## config.mk

```make
export PLATFORM = asap7
export DESIGN_NAME = bus_sequencer_core
export DESIGN_NICKNAME = d
export VERILOG_FILES = /design/src/rtl/bus_sequencer_core_pkg.sv /design/src/rtl/bus_sequencer_core_seq_cycle_timer.sv /design/src/rtl/bus_sequencer_core.sv
export SDC_FILE = /design/constraint.sdc
export NUM_CORES = 1
export LEC_CHECK = 0
export ABC_AREA = 0
export BUFFER_PORTS_ARGS = -buffer_cell BUFx2_ASAP7_75t_R
export CAP_MARGIN = 10
export CORE_MARGIN = 2.5
export CORE_UTILIZATION = 45
export CORNER = BC
export CTS_CLUSTER_DIAMETER = 50
export DETAILED_ROUTE_END_ITERATION = 7
export PLACE_DENSITY = 0.72
export SYNTH_ARGS = -nofsm -noshare
export SYNTH_HDL_FRONTEND = slang
export SYNTH_HIERARCHICAL = 1
export SYNTH_MINIMUM_KEEP_SIZE = 0
export SYNTH_SLANG_ARGS = --single-unit
export TNS_END_PERCENT = 50
```

## constraint.sdc

```tcl
# times in ps, capacitances in fF
create_clock -name i_clk -period 990 [get_ports i_clk]
set_input_delay 148.5 -clock i_clk [delete_from_list [all_inputs] [get_ports i_clk]]
set_output_delay 148.5 -clock i_clk [all_outputs]
set_load 2 [all_outputs]
```

## src/rtl/bus_sequencer_core_pkg.sv

```systemverilog
// Shared encodings for the bus sequencer: word field offsets, command/opcode
// encodings, compare and jump-direction selectors, FSM states, error codes.
// Latency: none (types and constants only). Backpressure: n/a.
package bus_sequencer_core_pkg;

    // Field offsets inside a sequencer word (data field width is set by the core)
    localparam int CMD_POS  = 0;
    localparam int OP_LSB   = 1;
    localparam int CFG_POS  = 4;
    localparam int DATA_LSB = 5;

    typedef enum logic {
        CMD_INSTR = 1'b0,
        CMD_XFER  = 1'b1
    } cmd_t;

    typedef enum logic [2:0] {
        OP_WAIT       = 3'd0,
        OP_COMPARE    = 3'd1,
        OP_COMP_JMP   = 3'd2,
        OP_STOP       = 3'd3,
        OP_PAUSE      = 3'd4,
        OP_UNCOND_JMP = 3'd5,
        OP_RSVD6      = 3'd6,
        OP_RSVD7      = 3'd7
    } opcode_t;

    typedef enum logic {
        CMP_NE = 1'b0,
        CMP_EQ = 1'b1
    } cmp_mode_t;

    typedef enum logic {
        JMP_DOWN = 1'b0,
        JMP_UP   = 1'b1
    } jmp_dir_t;

    typedef logic [3:0] seq_state_t;
    localparam seq_state_t ST_IDLE   = 4'd0;
    localparam seq_state_t ST_FETCH  = 4'd1;
    localparam seq_state_t ST_DECODE = 4'd2;
    localparam seq_state_t ST_XFER   = 4'd3;
    localparam seq_state_t ST_RSP    = 4'd4;
    localparam seq_state_t ST_WAIT   = 4'd5;
    localparam seq_state_t ST_PAUSE  = 4'd6;
    localparam seq_state_t ST_DONE   = 4'd7;
    localparam seq_state_t ST_ERROR  = 4'd8;

    typedef enum logic [1:0] {
        ERR_NONE    = 2'd0,
        ERR_ILLEGAL = 2'd1,
        ERR_RANGE   = 2'd2,
        ERR_TIMEOUT = 2'd3
    } seq_err_t;

endpackage

```

## src/rtl/bus_sequencer_core_seq_cycle_timer.sv

```systemverilog
// Loadable down-counter with optional prescaler; o_expired marks the last counted cycle.
// Latency: a load of N expires after N units (N*PRESCALE cycles with prescale on, N cycles off).
// Backpressure: none; free-runs after a load, holds at zero, a load of 0 never expires.
// Ports: i_clk, i_rst (sync, active high), i_load/i_load_val/i_pre_en load a new count,
//        o_expired is high in the final cycle of the loaded interval.
module seq_cycle_timer #(
    parameter int CNT_W    = 8,
    parameter int PRESCALE = 1
) (
    input  logic             i_clk,
    input  logic             i_rst,
    input  logic             i_load,
    input  logic [CNT_W-1:0] i_load_val,
    input  logic             i_pre_en,
    output logic             o_expired
);
    localparam int PRE_W = (PRESCALE > 1) ? $clog2(PRESCALE) : 1;
    localparam logic [PRE_W-1:0] PRE_TOP = PRE_W'(PRESCALE - 1);

    logic [CNT_W-1:0] r_count;
    logic [PRE_W-1:0] r_pre;
    logic             r_pre_en;
    logic             w_tick;

    // One count unit elapses when the prescaler wraps (or every cycle when bypassed)
    assign w_tick    = !r_pre_en || (r_pre == '0);
    assign o_expired = (r_count == CNT_W'(1)) && w_tick;

    always_ff @(posedge i_clk) begin
        if (i_rst) begin
            r_count  <= '0;
            r_pre    <= '0;
            r_pre_en <= 1'b0;
        end else if (i_load) begin
            r_count  <= i_load_val;
            r_pre    <= PRE_TOP;
            r_pre_en <= i_pre_en;
        end else if (r_count != '0) begin
            if (w_tick) begin
                r_count <= r_count - CNT_W'(1);
                r_pre   <= PRE_TOP;
            end else begin
                r_pre   <= r_pre - PRE_W'(1);
            end
        end
    end
endmodule

```

## src/rtl/bus_sequencer_core.sv

```systemverilog
// Program-execution engine: fetches words, issues bus transfers, runs local instructions.
// Latency: 2 cycles fetch+decode per word; transfers add handshake/response time.
// Backpressure: xfer_valid/payload held until xfer_ready; bounded by TIMEOUT (0 = unbounded).
// Ports: i_start/i_start_addr/i_resume/i_abort control; o_prog_* / i_prog_rdata program RAM;
//        o_xfer_* / i_xfer_ready and i_rsp_* protocol engine; status o_busy..o_pc.
module bus_sequencer_core
    import bus_sequencer_core_pkg::*;
#(
    parameter int DATA_W        = 8,
    parameter int ADDR_W        = 8,
    parameter int WR_BIT_POS    = 2,
    parameter int WAIT_PRESCALE = 1,
    parameter int TIMEOUT       = 1024,
    localparam int WORD_W       = DATA_W + 5
) (
    input  logic              i_clk,
    input  logic              i_rst,
    input  logic              i_start,
    input  logic [ADDR_W-1:0] i_start_addr,
    input  logic              i_resume,
    input  logic              i_abort,
    output logic              o_prog_rd,
    output logic [ADDR_W-1:0] o_prog_addr,
    input  logic [WORD_W-1:0] i_prog_rdata,
    output logic              o_xfer_valid,
    input  logic              i_xfer_ready,
    output logic [3:0]        o_xfer_cfg,
    output logic [DATA_W-1:0] o_xfer_data,
    input  logic              i_rsp_valid,
    input  logic [DATA_W-1:0] i_rsp_data,
    output logic              o_busy,
    output logic              o_paused,
    output logic              o_done,
    output logic              o_error,
    output logic [1:0]        o_error_code,
    output logic              o_cmp_flag,
    output logic [ADDR_W-1:0] o_pc
);
    localparam int TO_W  = (TIMEOUT > 0) ? $clog2(TIMEOUT + 1) : 1;
    localparam int CNT_W = (DATA_W > TO_W) ? DATA_W : TO_W;
    // Jump arithmetic is wide enough that neither operand nor the sum can wrap
    localparam int JW    = ((DATA_W > ADDR_W) ? DATA_W : ADDR_W) + 1;
    localparam logic [JW-1:0] PC_MAX = {{(JW-ADDR_W){1'b0}}, {ADDR_W{1'b1}}};

    seq_state_t        r_state, w_state_nxt;
    logic [ADDR_W-1:0] r_pc, w_pc_nxt;
    seq_err_t          r_err, w_err_nxt;
    logic              r_cmp_flag, w_cmp_nxt;
    logic [DATA_W-1:0] r_last_rdata, w_rdata_nxt;
    logic [3:0]        r_xfer_cfg;
    logic [DATA_W-1:0] r_xfer_data;

    logic              w_cmd, w_icfg, w_busy, w_adv, w_jump, w_xfer_ld, w_timeout;
    logic [3:0]        w_cfg;
    logic [2:0]        w_op;
    logic [DATA_W-1:0] w_data;
    logic [JW-1:0]     w_tgt_w;
    logic              w_jmp_bad;
    logic              w_tmr_load, w_tmr_pre, w_tmr_exp;
    logic [CNT_W-1:0]  w_tmr_val;

    assign w_cmd  = i_prog_rdata[CMD_POS];
    assign w_cfg  = i_prog_rdata[CFG_POS:OP_LSB];
    assign w_op   = i_prog_rdata[OP_LSB+2:OP_LSB];
    assign w_icfg = i_prog_rdata[CFG_POS];
    assign w_data = i_prog_rdata[DATA_LSB+DATA_W-1:DATA_LSB];

    // An upward jump past address 0 borrows and lands above PC_MAX, so one
    // range compare covers both directions.
    assign w_tgt_w   = (w_icfg == JMP_UP) ? (JW'(r_pc) - JW'(w_data)) : (JW'(r_pc) + JW'(w_data));
    assign w_jmp_bad = (w_data == '0) || (w_tgt_w > PC_MAX);

    assign w_busy    = !((r_state == ST_IDLE) || (r_state == ST_DONE) || (r_state == ST_ERROR));
    assign w_timeout = (TIMEOUT != 0) && w_tmr_exp;

    always_comb begin
        w_state_nxt = r_state;
        w_pc_nxt    = r_pc;
        w_err_nxt   = r_err;
        w_cmp_nxt   = r_cmp_flag;
        w_rdata_nxt = r_last_rdata;
        w_adv       = 1'b0;
        w_jump      = 1'b0;
        w_xfer_ld   = 1'b0;
        w_tmr_load  = 1'b0;
        w_tmr_val   = '0;
        w_tmr_pre   = 1'b0;
        unique case (r_state)
            ST_IDLE, ST_DONE, ST_ERROR: begin
                if (i_start) begin
                    w_state_nxt = ST_FETCH;
                    w_pc_nxt    = i_start_addr;
                    w_err_nxt   = ERR_NONE;
                end
            end
            ST_FETCH: w_state_nxt = ST_DECODE;
            ST_DECODE: begin
                if (w_cmd == CMD_XFER) begin
                    w_state_nxt = ST_XFER;
                    w_xfer_ld   = 1'b1;
                    w_tmr_load  = 1'b1;
                    w_tmr_val   = CNT_W'(TIMEOUT);
                end else begin
                    unique case (opcode_t'(w_op))
                        OP_WAIT: begin
                            if (w_data == '0) begin
                                w_adv = 1'b1;
                            end else begin
                                w_state_nxt = ST_WAIT;
                                w_tmr_load  = 1'b1;
                                w_tmr_val   = CNT_W'(w_data);
                                w_tmr_pre   = 1'b1;
                            end
                        end
                        OP_COMPARE: begin
                            w_cmp_nxt = (w_icfg == CMP_EQ) ? (r_last_rdata == w_data)
                                                           : (r_last_rdata != w_data);
                            w_adv     = 1'b1;
                        end
                        OP_COMP_JMP: begin
                            w_jump = r_cmp_flag;
                            w_adv  = !r_cmp_flag;
                        end
                        OP_UNCOND_JMP: w_jump = 1'b1;
                        OP_STOP:       w_state_nxt = ST_DONE;
                        OP_PAUSE:      w_state_nxt = ST_PAUSE;
                        default: begin
                            w_state_nxt = ST_ERROR;
                            w_err_nxt   = ERR_ILLEGAL;
                        end
                    endcase
                end
            end
            ST_XFER: begin
                if (i_xfer_ready) begin
                    if (r_xfer_cfg[WR_BIT_POS]) begin
                        w_adv = 1'b1;
                    end else begin
                        w_state_nxt = ST_RSP;
                        w_tmr_load  = 1'b1;
                        w_tmr_val   = CNT_W'(TIMEOUT);
                    end
                end else if (w_timeout) begin
                    w_state_nxt = ST_ERROR;
                    w_err_nxt   = ERR_TIMEOUT;
                end
            end
            ST_RSP: begin
                if (i_rsp_valid) begin
                    w_rdata_nxt = i_rsp_data;
                    w_adv       = 1'b1;
                end else if (w_timeout) begin
                    w_state_nxt = ST_ERROR;
                    w_err_nxt   = ERR_TIMEOUT;
                end
            end
            ST_WAIT:  w_adv = w_tmr_exp;
            ST_PAUSE: w_adv = i_resume;
            default:  w_state_nxt = ST_IDLE;
        endcase

        // pc is left on the faulting word when a jump or increment is out of range
        if (w_jump) begin
            if (w_jmp_bad) begin
                w_state_nxt = ST_ERROR;
                w_err_nxt   = ERR_RANGE;
            end else begin
                w_state_nxt = ST_FETCH;
                w_pc_nxt    = w_tgt_w[ADDR_W-1:0];
            end
        end
        if (w_adv) begin
            if (&r_pc) begin
                w_state_nxt = ST_ERROR;
                w_err_nxt   = ERR_RANGE;
            end else begin
                w_state_nxt = ST_FETCH;
                w_pc_nxt    = r_pc + ADDR_W'(1);
            end
        end

        // Abort beats everything, including a same-cycle start; flags are frozen
        if (i_abort && w_busy) begin
            w_state_nxt = ST_IDLE;
            w_pc_nxt    = r_pc;
            w_err_nxt   = r_err;
            w_cmp_nxt   = r_cmp_flag;
            w_rdata_nxt = r_last_rdata;
        end
    end

    always_ff @(posedge i_clk) begin
        if (i_rst) begin
            r_state      <= ST_IDLE;
            r_pc         <= '0;
            r_err        <= ERR_NONE;
            r_cmp_flag   <= 1'b0;
            r_last_rdata <= '0;
            r_xfer_cfg   <= '0;
            r_xfer_data  <= '0;
        end else begin
            r_state      <= w_state_nxt;
            r_pc         <= w_pc_nxt;
            r_err        <= w_err_nxt;
            r_cmp_flag   <= w_cmp_nxt;
            r_last_rdata <= w_rdata_nxt;
            if (w_xfer_ld) begin
                r_xfer_cfg  <= w_cfg;
                r_xfer_data <= w_data;
            end
        end
    end

    seq_cycle_timer #(
        .CNT_W    (CNT_W),
        .PRESCALE (WAIT_PRESCALE)
    ) u_timer (
        .i_clk      (i_clk),
        .i_rst      (i_rst),
        .i_load     (w_tmr_load),
        .i_load_val (w_tmr_val),
        .i_pre_en   (w_tmr_pre),
        .o_expired  (w_tmr_exp)
    );

    assign o_prog_rd    = (r_state == ST_FETCH);
    assign o_prog_addr  = r_pc;
    assign o_xfer_valid = (r_state == ST_XFER);
    assign o_xfer_cfg   = r_xfer_cfg;
    assign o_xfer_data  = r_xfer_data;
    assign o_busy       = w_busy;
    assign o_paused     = (r_state == ST_PAUSE);
    assign o_done       = (r_state == ST_DONE);
    assign o_error      = (r_state == ST_ERROR);
    assign o_error_code = r_err;
    assign o_cmp_flag   = r_cmp_flag;
    assign o_pc         = r_pc;
endmodule

```

Yosys cells after proc, flatten, opt, wreduce, memory -nomap -nowiden
Index checks and enable logic that the tools add are counted.
{"block": "word_totals", "regBits": 48, "out_inout_bits": 37}
{"block": "op_classes", "n_mux": 62, "bitwise": 3, "n_reduce_logical": 26, "add_sub_neg": 5, "n_lt_le_gt_ge": 1, "n_eq_ne": 22}
{"cell": "2-to-1 mux 11 bit", "count": 6}
{"cell": "2-to-1 mux 8 bit", "count": 8}
{"cell": "2-to-1 mux 4 bit", "count": 11}
{"cell": "one-hot mux 4 bit (6 select lines)", "count": 1}
{"cell": "one-hot mux 11 bit (2 select lines)", "count": 1}
{"cell": "2-to-1 mux 2 bit", "count": 10}
{"cell": "2-to-1 mux 1 bit", "count": 18}
{"cell": "equality test 4 x 3 -> 1 bit (second input constant)", "count": 4}
{"cell": "one-hot mux 4 bit (4 select lines)", "count": 1}
{"cell": "equality test 11 x 1 -> 1 bit (second input constant)", "count": 1}
{"cell": "nonzero test 11 bit", "count": 1}
{"cell": "subtractor 11 x 1 -> 11 bit (second input constant)", "count": 1}
{"cell": "adder 8 x 8 -> 9 bit", "count": 1}
{"cell": "> comparator 9 x 8 -> 1 bit (second input constant)", "count": 1}
{"cell": "2-to-1 mux 9 bit", "count": 1}
{"cell": "subtractor 8 x 8 -> 9 bit", "count": 1}
{"cell": "adder 8 x 1 -> 8 bit (second input constant)", "count": 1}
{"cell": "equality test 4 x 2 -> 1 bit (second input constant)", "count": 2}
{"cell": "equality test 8 bit", "count": 1}
{"cell": "logical NOT 8 bit", "count": 1}
{"cell": "!= test 4 bit (second input constant)", "count": 2}
{"cell": "!= test 8 bit", "count": 1}
{"cell": "one-hot mux 2 bit (4 select lines)", "count": 1}
{"cell": "AND reduction 8 bit", "count": 1}
{"cell": "27 further kinds", "count": 42}

Logic depth before layout (Yosys ltp)
Gate-level depths: netlist of the first run.
{"block": "logic_depth", "depth_word": 10, "mapped_depth": 16}

Hierarchy
The synthesis of the first run kept the hierarchy.
{"mod": "bus_sequencer_core", "cells_per_inst": 429, "instances": 1, "area_each_um2": 48.362}
{"mod": "seq_cycle_timer", "cells_per_inst": 80, "instances": 1, "area_each_um2": 10.454}

Worst setup path after synthesis of the first run
Ideal clock, no wire load.
{"block": "synth_path", "path_type": "input to register", "startpoint": "input i_prog_rdata[4]", "endpoint": "register r_pc[6] (netlist: o_pc[6])", "slack_ps": 477.5, "required_time_ps": 979.8, "path_stages": 16, "t_arrival_ps": 502.3, "path_cell_list": "BUFx2 INVx2 BUFx4f NAND2x1 XNOR2x2 FAx1 INVx1 AO221x1 OA211x2 MAJx2 OR5x1 NAND2x1 XNOR2x2 AO221x1 OA211x2 OA211x2"}
{"block": "synth_via", "elab_chain_len": 7}
{"item": "from (decl)", "line": "bus_sequencer_core.sv:24", "text": "input logic [WORD_W-1:0] i_prog_rdata,"}
{"item": "2-to-1 mux 9 bit (*)", "line": "bus_sequencer_core.sv:70", "text": "assign w_tgt_w = (w_icfg == JMP_UP) ? (JW'(r_pc) - JW'(w_data)) : (JW'(r_pc) + JW'(w_data));"}
{"item": "> comparator 9 x 8 -> 1 bit", "line": "bus_sequencer_core.sv:71", "text": "assign w_jmp_bad = (w_data == '0) || (w_tgt_w > PC_MAX);"}
{"item": "logical OR 1 bit", "line": "bus_sequencer_core.sv:71"}
{"item": "2-to-1 mux 8 bit (*)", "line": "bus_sequencer_core.sv:164", "text": "if (w_jmp_bad) begin"}
{"item": "2-to-1 mux 8 bit (*)", "line": "bus_sequencer_core.sv:163", "text": "if (w_jump) begin"}
{"item": "2-to-1 mux 8 bit", "line": "bus_sequencer_core.sv:173", "text": "if (&r_pc) begin"}
{"item": "2-to-1 mux 8 bit (*)", "line": "bus_sequencer_core.sv:172", "text": "if (w_adv) begin"}
{"item": "to (signal assigned)", "line": "bus_sequencer_core.sv:203", "text": "r_pc <= w_pc_nxt;"}
{"item": "to (decl)", "line": "bus_sequencer_core.sv:46", "text": "logic [ADDR_W-1:0] r_pc, w_pc_nxt;"}
Mark *: on every way between the ends. The rest lies on a longest branch, timed or not.
A chain may end at the register's enable or synchronous reset.

Worst setup path in the final report of the first run
{"block": "layout_path", "startpoint": "input i_prog_rdata[4]", "endpoint": "register r_pc[2] (netlist: o_pc[2])"}
Same word-level chain as after synthesis.

==> results.md, run 1 <==
- Initial Util: 46.8%
- Final Non-Filler Cells: 626
- Wl on M2: between 500 and 600 microns
- H-tree depth: 2
- GRT M4 Usage: under 10%
- Final Wtd Congestion: 0.572
- Setup ws final: 516 ps
- Arrival time worst endpoint: 506 ps
- Post-DRT Antenna Nets: 0
- Average cell area after synthesis: about 0.12 sq um
- Cell area after layout: 64.3 sq um
- Row count: 41
- Die area: 270 sq um
- Crit end category: flip-flop
- PwrDens: 6960 mW/mm^2
- Area of the core: 126 sq um
- Global-route wire length before repair: 2220 microns
- Leak Pwr: 43.7 nW
- Wirelength per Cell: between 2 and 2.5 microns
- M3 Wirelength: 642 microns
- Largest net degree at the start of global routing: 28
- Placed cells: 618
- Post-CTS Setup Inserts: 0
- Peak supply drop: 1.76 mV
- Hold buffer count at cts: 0
- Ys Warns: 33
- Syn Inst Count: about 500
- Gr busiest metal: M2
- Worst slew pin tran: 123 ps
- Hold crit path type: flip-flop to flip-flop
- N_diodes: 0
- CTS Buf Count: 5
- Vias in the first global route: 4228
- Final setup fails: 0
- Place WS: 466 ps
- DR iter-0 viols: approximately 120
- Crit share post-route: 47.9%
- I/O Buffers: 72
- TritonRoute pass-1 iters: 4
- Die height: 16.4 microns
- Netlist Area Pre-Place: 58.7 sq um
- Worst-path clk slew: approximately 23 ps
- Final TNS setup: 0 ps
- Outcome: complete, no violations
- Hold Fails Final Rpt: 0
- Clock Latency Late Sink: 46 ps
- DRT Wirelength: 1450 microns
- Vias: between 4000 and 5000
- Crit Path Category: primary input to flip-flop
- DRC violations left: 0
- GRT M3 Usage: between 10% and 20%
- Final Power: 0.448 mW
- Crit path max fanout: 16
- Area Growth Syn to Fin: 9.53%
- Slew Limit Fails: 0
- GRT Overall Usage: 6.39%
- Sink Count: 46
- Root buffer cell: BUFx4
- Routed M4 length: 203 microns
- CTS max path bufs: 2
- Final min period: 474 ps
- Ports: 73
- Share of cells above drive strength 1: 42.6%
- DP HPWL: 1130 microns
- Placed Area: 62.6 sq um
- MaxCap Viol Count: 0
- Reg2reg start: o_pc[0]
- Rel. slew slack: between 60% and 70%
- Post-CTS Resized: 0
- Unrepaired setup endpoints after global routing: false
- F_max: 2.11 GHz
- Startpoint types: primary input
- Final #Nets: roughly 580
- Min-delay src: o_error_code[1]
- Crit path from: i_prog_rdata[4]
- Routed vias/inst: 7.45
- WP data required: 1022 ps
- Layout Skew: 3.54 ps
- TritonCTS clock tree: built
- Grt M2 use: 14.3%
- Total gr overflow: 0
- Die X: 16.4 microns
==> layout make-up <==
class | count | area (sq um)
timing repair buffer | 72 | 5.25
clock buffer | 7 | 1.39
multi-input combinational | 361 | 39.1
sequential | 46 | 13.4
inverter | 55 | 2.42
fill | 691 | 61.2
tie | 2 | 0.0875
tap | 82 | 2.39
clock inverter | 1 | 0.321
==> layer usage <==
layer  up-vias  part of all wire (%)
M7           -                     0
M6           0                  0.14
M5           2                   3.2
M4          43                    14
M3         307                    44
M2        2482                    38
M1        1830                     -
==> power by group <==
part           switching (mW)  internal [mW]  total, mW
registers              0.0269         0.0999      0.127
clock network          0.0284         0.0400     0.0684
logic                   0.119          0.134      0.253
==> stage by stage <==
stage | utilization [%] | hold WS, ps
after floorplan | - | 40.5
after global placement | 49.9 | 42.3
after detailed placement | 49.9 | 42.7
after CTS | 51.2 | 43.3
after global routing | 51.2 | 46.2
final | 51.2 | 43.4
==> worst max-delay path: stages <==
cell and delay, ps:
BUFx2 20, INVx2 27, NAND2x1 16, XNOR2x2 29
FAx1 23, INVx1 21, AO221x1 24, OA211x2 26
MAJx2 23, OR5x1 39, AO21x2 25, AND2x4 19
OA211x2 28, AO221x1 23, AOI221x1 11
==> sequential cells by signal, indices dropped and copies added, names as in the netlist <==
name             cells
o_cmp_flag           1
o_error_code         2
o_pc                 8
o_xfer_cfg           4
o_xfer_data          8
r_last_rdata         8
r_state              4
u_timer/r_count     11
==> final timing paths <==
path / depth (start not counted) / slack (ps) / endpoint
min reg2reg: 1 / 43 / o_error_code[1]
min: 1 / 43 / o_error_code[1]
max reg2reg: 12 / 625 / o_pc[2]
max: 15 / 516 / o_pc[2]
==> cell usage in the layout, fill, tap and decap left out, types with 3 or more instances in the layout <==
cell and n:
BUFx4 5, AO32x1 5, OA211x2 36, AND2x2 32
OAI21x1 7, OR5x1 4, OR2x2 9, AND3x1 33
OA21x2 26, AO221x1 9, AOI21x1 7, BUFx2 72
AND4x1 8, AND4x2 4, OR4x1 8, AOI221x1 3
XOR2x2 9, MAJx2 5, AND5x1 3, OR3x1 20
DFFHQNx1 46, AO21x1 40, NOR2x1 23, XNOR2x2 20
INVx1 54, NAND2x1 30
No activity file was read; power rests on OpenSTA's default activity.
==> inputs of run 2 (changes only) <==
Settings changed: ABC_AREA 0 to 1, PLACE_DENSITY 0.72 to 0.74.
Clock period 990 ps to 430 ps, I/O delays scaled along.
==> results.md, run 2 <==
- Average cell area after synthesis: 0.114 sq um (was 0.116 sq um)
- Crit Path Category: primary input to flip-flop (unchanged)
- Vias: 4808 (was 4664)
- Worst path bufs/invs: 4 (was 3)
- Row count: 43 (was 41)
- Internal power: 0.597 mW (was 0.274 mW)
- Worst-path clk slew: 21 ps (was 23 ps)
- CP max-delay cell: AOI21x1 (was OR5x1)
- Syn Inst Count: 560 (was 508)
- Crit path max fanout: 9 (was 16)
- NetSw: 0.529 mW (was 0.174 mW)
- WP data required: 464 ps (was 1022 ps)
- DRC violations left: 0 (unchanged)
- PwrDens: 16300 mW/mm^2 (was 6960 mW/mm^2)
- Clock power share: 9.4% (was 15.3%)
- Placed cells: 684 (was 618)
- Clock Latency Late Sink: 44 ps (was 46 ps)
- Place WS: 34.9 ps (was 466 ps)
- Hold crit path type: primary input to flip-flop (was flip-flop to flip-flop)
- Ys Warns: 33 (unchanged)
- DRT Wirelength: 1450 microns (about the same)
- N_diodes: 0 (unchanged)
- Largest net degree at the start of global routing: 23 (was 28)
- Final min period: around 350 ps
- Netlist Area Pre-Place: 63.8 sq um (was 58.7 sq um)
- Die area: 286 sq um (was 270 sq um)
- CTS Buf Count: 5 (unchanged)
- Die X: 16.9 microns (was 16.4 microns)
- DR iter-0 viols: 56 (was 121)
- Crit share post-route: between 80% and 90%
- Root buffer cell: BUFx4 (unchanged)
- CTS max path bufs: 2 (unchanged)
- Area of the core: 137 sq um (was 126 sq um)
- Placed Area: 68.2 sq um (was 62.6 sq um)
- Final TNS setup: 0 ps (unchanged)
- Die height: 16.9 microns (was 16.4 microns)
- Cell area after layout: 69.1 sq um (was 64.3 sq um)
- Crit path from: i_prog_rdata[5] (was i_prog_rdata[4])
- MaxCap Viol Count: 0 (unchanged)
- Final Non-Filler Cells: 692 (was 626)
- Setup ws final: 82.7 ps (was 516 ps)
- Wirelength per Cell: 2.09 microns (was 2.31 microns)
- Hold Fails Final Rpt: 0 (unchanged)
- Post-CTS Resized: 0 (unchanged)
- DP HPWL: 1200 microns (was 1130 microns)
- Rel. slew slack: 65.1% (was 61.5%)
- TritonCTS clock tree: built (unchanged)
- Arrival time worst endpoint: 381 ps (was 506 ps)
- Global-route wire length before repair: 2290 microns (was 2220 microns)
- Final setup fails: 0 (unchanged)
- Share of cells above drive strength 1: 33.8% (was 42.6%)
- Leak Pwr: 44.0 nW (was 43.7 nW)
- Worst slew pin tran: 112 ps (was 123 ps)
- TritonRoute pass-1 iters: 3 (was 4)
- Min-delay src: i_rsp_data[1] (was o_error_code[1])
- F_max: 2.88 GHz
- Max reg flops: 11 (unchanged)
- Reg2reg start: u_timer/r_count[6] (was o_pc[0])
- Crit-path cells: BUFx2 > INVx1 > AOI21x1 > OA21x2 > AO21x1 > FAx1 > INVx1 > NOR2x1 > INVx1 > AOI21x1 > AOI21x1 > NOR2x1 > OAI21x1 > OAI21x1 > NAND2x1 > AOI21x1 > NAND2x2 > NAND2x1 > OAI21x1 > AOI21x1 (was BUFx2 > INVx2 > NAND2x1 > XNOR2x2 > FAx1 > INVx1 > AO221x1 > OA211x2 > MAJx2 > OR5x1 > AO21x2 > AND2x4 > OA211x2 > AO221x1 > AOI221x1)
- Portion of total power attributed to sequential cells: 25.9% (was 28.3%)
- Unrepaired setup endpoints after global routing: false (unchanged)
- Final #Nets: 643 (was 581)
- Combinational share of power: 64.7% (was 56.4%)
- H-tree depth: 2 (unchanged)
- Post-DRT Antenna Nets: 0 (unchanged)
- Ports: 73 (unchanged)
- Hold buffer count at cts: 0 (unchanged)
- Crit path max-delay family: compound AO/OA/AOI/OAI gates (unchanged)
- I/O Buffers: 72 (unchanged)
- Crit-path max cell delay: 41 ps (was 39 ps)
- Layout Skew: 2.87 ps (was 3.54 ps)
- Area Growth Syn to Fin: 8.27% (was 9.53%)
- Peak supply drop: 4.70 mV (was 1.76 mV)
- Switching Fraction: 47.0% (was 38.9%)
- Post-CTS Setup Inserts: 0 (unchanged)
- Slew Limit Fails: 0 (unchanged)
- Vias in the first global route: 4568 (was 4228)
- Outcome: complete, no violations (unchanged)
- Crit end category: flip-flop (unchanged)
- Startpoint types: primary input (unchanged)
- Initial Util: 46.5% (was 46.8%)
- Commonest non-fill, non-tap cell in the layout: INVx1 (was BUFx2)
- Crit path top cell by count: AOI21x1
- GRT Overall Usage: 6.16% (was 6.39%)
- Total gr overflow: 0 (unchanged)
- Routed vias/inst: 6.95 (was 7.45)
- Final Wtd Congestion: 0.538 (was 0.572)
- Sink Count: 46 (unchanged)
- Largest Register: u_timer/r_count (unchanged)
- Most frequent cells in the layout: 76 x INVx1, 73 x BUFx2, 46 x DFFHQNx1, 44 x AO21x1, 42 x NOR2x1 (was 72 x BUFx2, 54 x INVx1, 46 x DFFHQNx1, 40 x AO21x1, 36 x OA211x2)
-- run 2: cell types whose count changed in the layout (fill, tap and decap cells not counted), moves of 10 or more --
cell / change
INVx1: +22
NOR2x1: +19
XNOR2x2: -10
OAI21x1: +30
OR3x1: -19
AOI21x1: +30
NAND2x1: +11
OA211x2: -25
NAND3x1: +14
-- run 2: worst reg2reg max path, stage delays in order, from the launching register on --
cell and delay (ps):
DFFHQNx1 56, NAND2x2 14, NOR2x1 22, AND5x1 44, AND4x1 26, AO21x1 14, AOI211x1 10, OAI21x1 24
INVx2 28, AO21x1 47, NAND2x1 23, OAI21x1 13, NAND2x2 8
-- run 2: cell type report --
type                            instances  area, sq um
Tie cell                                2       0.0875
Tap cell                               86         2.51
Timing Repair Buffer                   73         5.34
Multi-Input combinational cell        393         43.0
Inverter                               84         3.83
Clock inverter                          1        0.102
Sequential cell                        46         13.4
Fill cell                             742         68.2
Clock buffer                            7        0.816
-- run 2: power groups by stage --
stage | sequential, mW | combinational [mW] | clock [mW]
6_report | 0.292 | 0.728 | 0.106
5_1_grt | 0.295 | 0.763 | 0.112
4_1_cts | 0.292 | 0.731 | 0.106
3_5_place_dp | 0.299 | 0.729 | 0
3_3_place_gp | 0.298 | 0.723 | 0
2_1_floorplan | 0.279 | 0.676 | 0
-- run 2: layer usage --
| layer | global-route usage (%) | vias to the layer above | wire length (microns) |
|---|---|---|---|
| M1 | - | 1912 | - |
| M5 | 2.11 | 0 | 78 |
| M3 | 12.7 | 274 | 718 |
| M7 | 0 | - | 0 |
| M4 | 2.34 | 57 | 147 |
| M2 | 12.7 | 2565 | 502 |
| M6 | 0 | 0 | 0 |
-- run 2: metrics by stage --
stage,hold slack (ps),total power [mW],utilization [%]
2_1_floorplan,44.1,0.955,-
3_3_place_gp,46.0,1.02,49.7
3_5_place_dp,46.4,1.03,49.7
4_1_cts,38.0,1.13,50.3
5_1_grt,36.6,1.17,50.3
6_report,38.0,1.13,50.3
-- run 2: worst paths after layout --
path | endpoint | slack, ps | cells past startpoint
min | r_last_rdata[1] | 38 | 2
max reg2reg | o_pc[7] | 94 | 12
max | r_state[0] | 83 | 20
min reg2reg | o_error_code[1] | 47 | 2
==> inputs of run 3 (changes only) <==
Clock period 430 ps to 290 ps, I/O delays scaled along.
==> results.md, run 3 (synthesis results as in run 2) <==
- Final min period: around 270 ps
- Crit Path Category: flip-flop to flip-flop (was primary input to flip-flop)
- Vias in the first global route: 4797 (was 4568)
- Reg-to-reg endpoint: o_pc[1] (was o_pc[7])
- Portion of total power attributed to sequential cells: 24.3% (was 25.9%)
- Min-Delay Path Depth: 2 (unchanged)
- Ports: 73 (unchanged)
- Cell area after layout: 73.3 sq um (was 69.1 sq um)
- Most frequent cells in the layout: 74 x INVx1, 73 x BUFx2, 46 x DFFHQNx1, 44 x AO21x1, 42 x NOR2x1 (was 76 x INVx1, 73 x BUFx2, 46 x DFFHQNx1, 44 x AO21x1, 42 x NOR2x1)
- Final Non-Filler Cells: 736 (was 692)
- Crit end category: flip-flop (unchanged)
- DRC violations left: 0 (unchanged)
- Worst-case register-to-register setup slack: 20 ps (was 94 ps)
- Final #Nets: 687 (was 643)
- Row count: 43 (unchanged)
- DP HPWL: 1250 microns (was 1200 microns)
- Reg2reg start: o_pc[0] (was u_timer/r_count[6])
- TritonCTS clock tree: built (unchanged)
- I/O Buffers: 72 (unchanged)
- GRT Overall Usage: 6.29% (was 6.16%)
- H-tree depth: 2 (unchanged)
- Unrepaired setup endpoints after global routing: false (unchanged)
- PwrDens: 24000 mW/mm^2 (was 16300 mW/mm^2)
- Crit-path cells: AND2x2 > FAx1 > INVx1 > NOR2x1 > INVx1 > AOI21x1 > AOI21x1 > NOR2x1 > OAI21x1 > OAI21x1 > NAND2x1 > AOI21x1 > BUFx6f > NAND3x1 > NAND3x1 > AOI21x1 (was BUFx2 > INVx1 > AOI21x1 > OA21x2 > AO21x1 > FAx1 > INVx1 > NOR2x1 > INVx1 > AOI21x1 > AOI21x1 > NOR2x1 > OAI21x1 > OAI21x1 > NAND2x1 > AOI21x1 > NAND2x2 > NAND2x1 > OAI21x1 > AOI21x1)
- DRT Wirelength: 1480 microns (was 1450 microns)
- Placed Area: 72.4 sq um (was 68.2 sq um)
- CP max-delay cell: DFFHQNx1 (was AOI21x1)
- Root buffer cell: BUFx4 (unchanged)
- Clock Latency Late Sink: 44 ps (about the same)
- Internal power: 0.951 mW (was 0.597 mW)
- Combinational share of power: 66.8% (was 64.7%)
- Hold Fails Final Rpt: 0 (unchanged)
- Die height: 16.9 microns (unchanged)
- Final Wtd Congestion: 0.532 (was 0.538)
- Die area: 286 sq um (unchanged)
- NetSw: 0.805 mW (was 0.529 mW)
- Layout Skew: 3.09 ps (was 2.87 ps)
- TritonRoute pass-1 iters: 4 (was 3)
- DR iter-0 viols: 70 (was 56)
- Place WS: -29.7 ps (was 34.9 ps)
- Peak supply drop: 7.28 mV (was 4.70 mV)
- Final setup fails: 0 (unchanged)
- Routed vias/inst: 6.68 (was 6.95)
- Worst slew pin tran: 110 ps (was 112 ps)
- Post-CTS Resized: 0 (unchanged)
- Placed cells: 728 (was 684)
- Outcome: complete, no violations (unchanged)
- Final Power: 1.76 mW (was 1.13 mW)
- Commonest non-fill, non-tap cell in the layout: INVx1 (unchanged)
- Final TNS setup: 0 ps (unchanged)
- F_max: 3.70 GHz
- Hold path endpoint: r_last_rdata[3] (was r_last_rdata[1])
- Max reg flops: 11 (unchanged)
- Share of cells above drive strength 1: 38.6% (was 33.8%)
- Arrival time worst endpoint: 308 ps (was 381 ps)
- Global-route wire length before repair: 2340 microns (was 2290 microns)
- Largest Register: u_timer/r_count (unchanged)
- Post-CTS Setup Inserts: 0 (unchanged)
- Largest net degree at the start of global routing: 23 (unchanged)
- CTS max path bufs: 2 (unchanged)
- MaxCap Viol Count: 0 (unchanged)
- WP data required: 328 ps (was 464 ps)
- CTS Buf Count: 5 (unchanged)
- M3 Wirelength: 750 microns (was 718 microns)
- Switching Fraction: 45.8% (was 47.0%)
- Startpoint types: flip-flop (was primary input)
- Leak Pwr: 48.4 nW (was 44.0 nW)
- Area Growth Syn to Fin: 14.8% (was 8.27%)
- Total gr overflow: 0 (unchanged)
- Top routing layer in use: M5 (unchanged)
- R2R depth: 16 (was 12)
- Setup ws final: 19.8 ps (was 82.7 ps)
- N_diodes: 0 (unchanged)
- Routed M4 length: 157 microns (was 147 microns)
- Initial Util: 46.5% (unchanged)
- Slew Limit Fails: 0 (unchanged)
- Rel. slew slack: 65.7% (was 65.1%)
- Crit-path max cell delay: 44 ps (was 41 ps)
- Die X: 16.9 microns (unchanged)
- Vias: 4920 (was 4808)
- Hold crit path type: primary input to flip-flop (unchanged)
- Hold buffer count at cts: 0 (unchanged)
- Area of the core: 137 sq um (unchanged)
- Worst-path clk slew: 21 ps (about the same)
- Crit share post-route: 93.2%
- Crit path top cell by count: AOI21x1 (unchanged)
- Sink Count: 46 (unchanged)
- Wl on M2: 503 microns (was 502 microns)
- Clock power share: 8.9% (was 9.4%)
- Min-delay src: i_rsp_data[3] (was i_rsp_data[1])
- Crit path max fanout: 7 (was 9)
- Post-DRT Antenna Nets: 0 (unchanged)
- Wirelength per Cell: 2.01 microns (was 2.09 microns)
-- run 3: cell count changes in the layout (fill, tap and decap cells not counted), sizes merged --
cell  delta
BUF     +44
-- run 3: power by group through the flow --
| stage | combinational, mW | sequential [mW] | clock (mW) |
|---|---|---|---|
| final | 1.17 | 0.427 | 0.157 |
| after global routing | 1.23 | 0.431 | 0.164 |
| after CTS | 1.18 | 0.427 | 0.157 |
| after detailed placement | 1.17 | 0.437 | 0 |
| after global placement | 1.16 | 0.436 | 0 |
| after floorplan | 1.00 | 0.414 | 0 |
-- run 3: final cells by class --
| cell class | instances | area, sq um |
|---|---|---|
| Clock buffer | 7 | 0.816 |
| Timing Repair Buffer | 117 | 9.42 |
| Tap cell | 86 | 2.51 |
| Inverter | 84 | 3.92 |
| Clock inverter | 1 | 0.102 |
| Fill cell | 742 | 64.0 |
| Sequential cell | 46 | 13.4 |
| Multi-Input combinational cell | 393 | 43.0 |
| Tie cell | 2 | 0.0875 |
-- run 3: worst max-delay path: cells and delay by family (launching register included) --
kind	cells	cell delay, ps
AO/OA/AOI/OAI	6	70
adder cells (fa/ha/maj)	1	20
buffers and inverters	3	49
flip-flops	1	44
AND/OR/NAND/NOR	6	78
-- run 3: layer usage --
layer / vias up / global-route usage (%)
M1: 1999 / -
M2: 2598 / 12.3
M3: 267 / 13.5
M4: 56 / 2.48
M5: 0 / 2.00
M6: 0 / 0
M7: - / 0
-- run 3: worst max path at each step --
stage	startpoint	endpoint	slack, ps	cells past startpoint
after floorplan	i_prog_rdata[6]	o_pc[7]	-34	20
after global placement	i_prog_rdata[6]	o_pc[3]	-23	20
after detailed placement	i_prog_rdata[6]	o_pc[2]	-30	20
after CTS	o_pc[1]	o_pc[2]	23	15
after global routing	o_pc[1]	o_pc[1]	10	15
final	o_pc[0]	o_pc[1]	20	16
-- run 3: per-stage QoR --
| stage | hold WS [ps] | util [%] |
|---|---|---|
| 6_report | 16.8 | 53.4 |
| 5_1_grt | 15.8 | 53.4 |
| 4_1_cts | 16.8 | 53.4 |
| 3_5_place_dp | 45.9 | 52.7 |
| 3_3_place_gp | 45.6 | 52.7 |
| 2_1_floorplan | 38.8 | - |
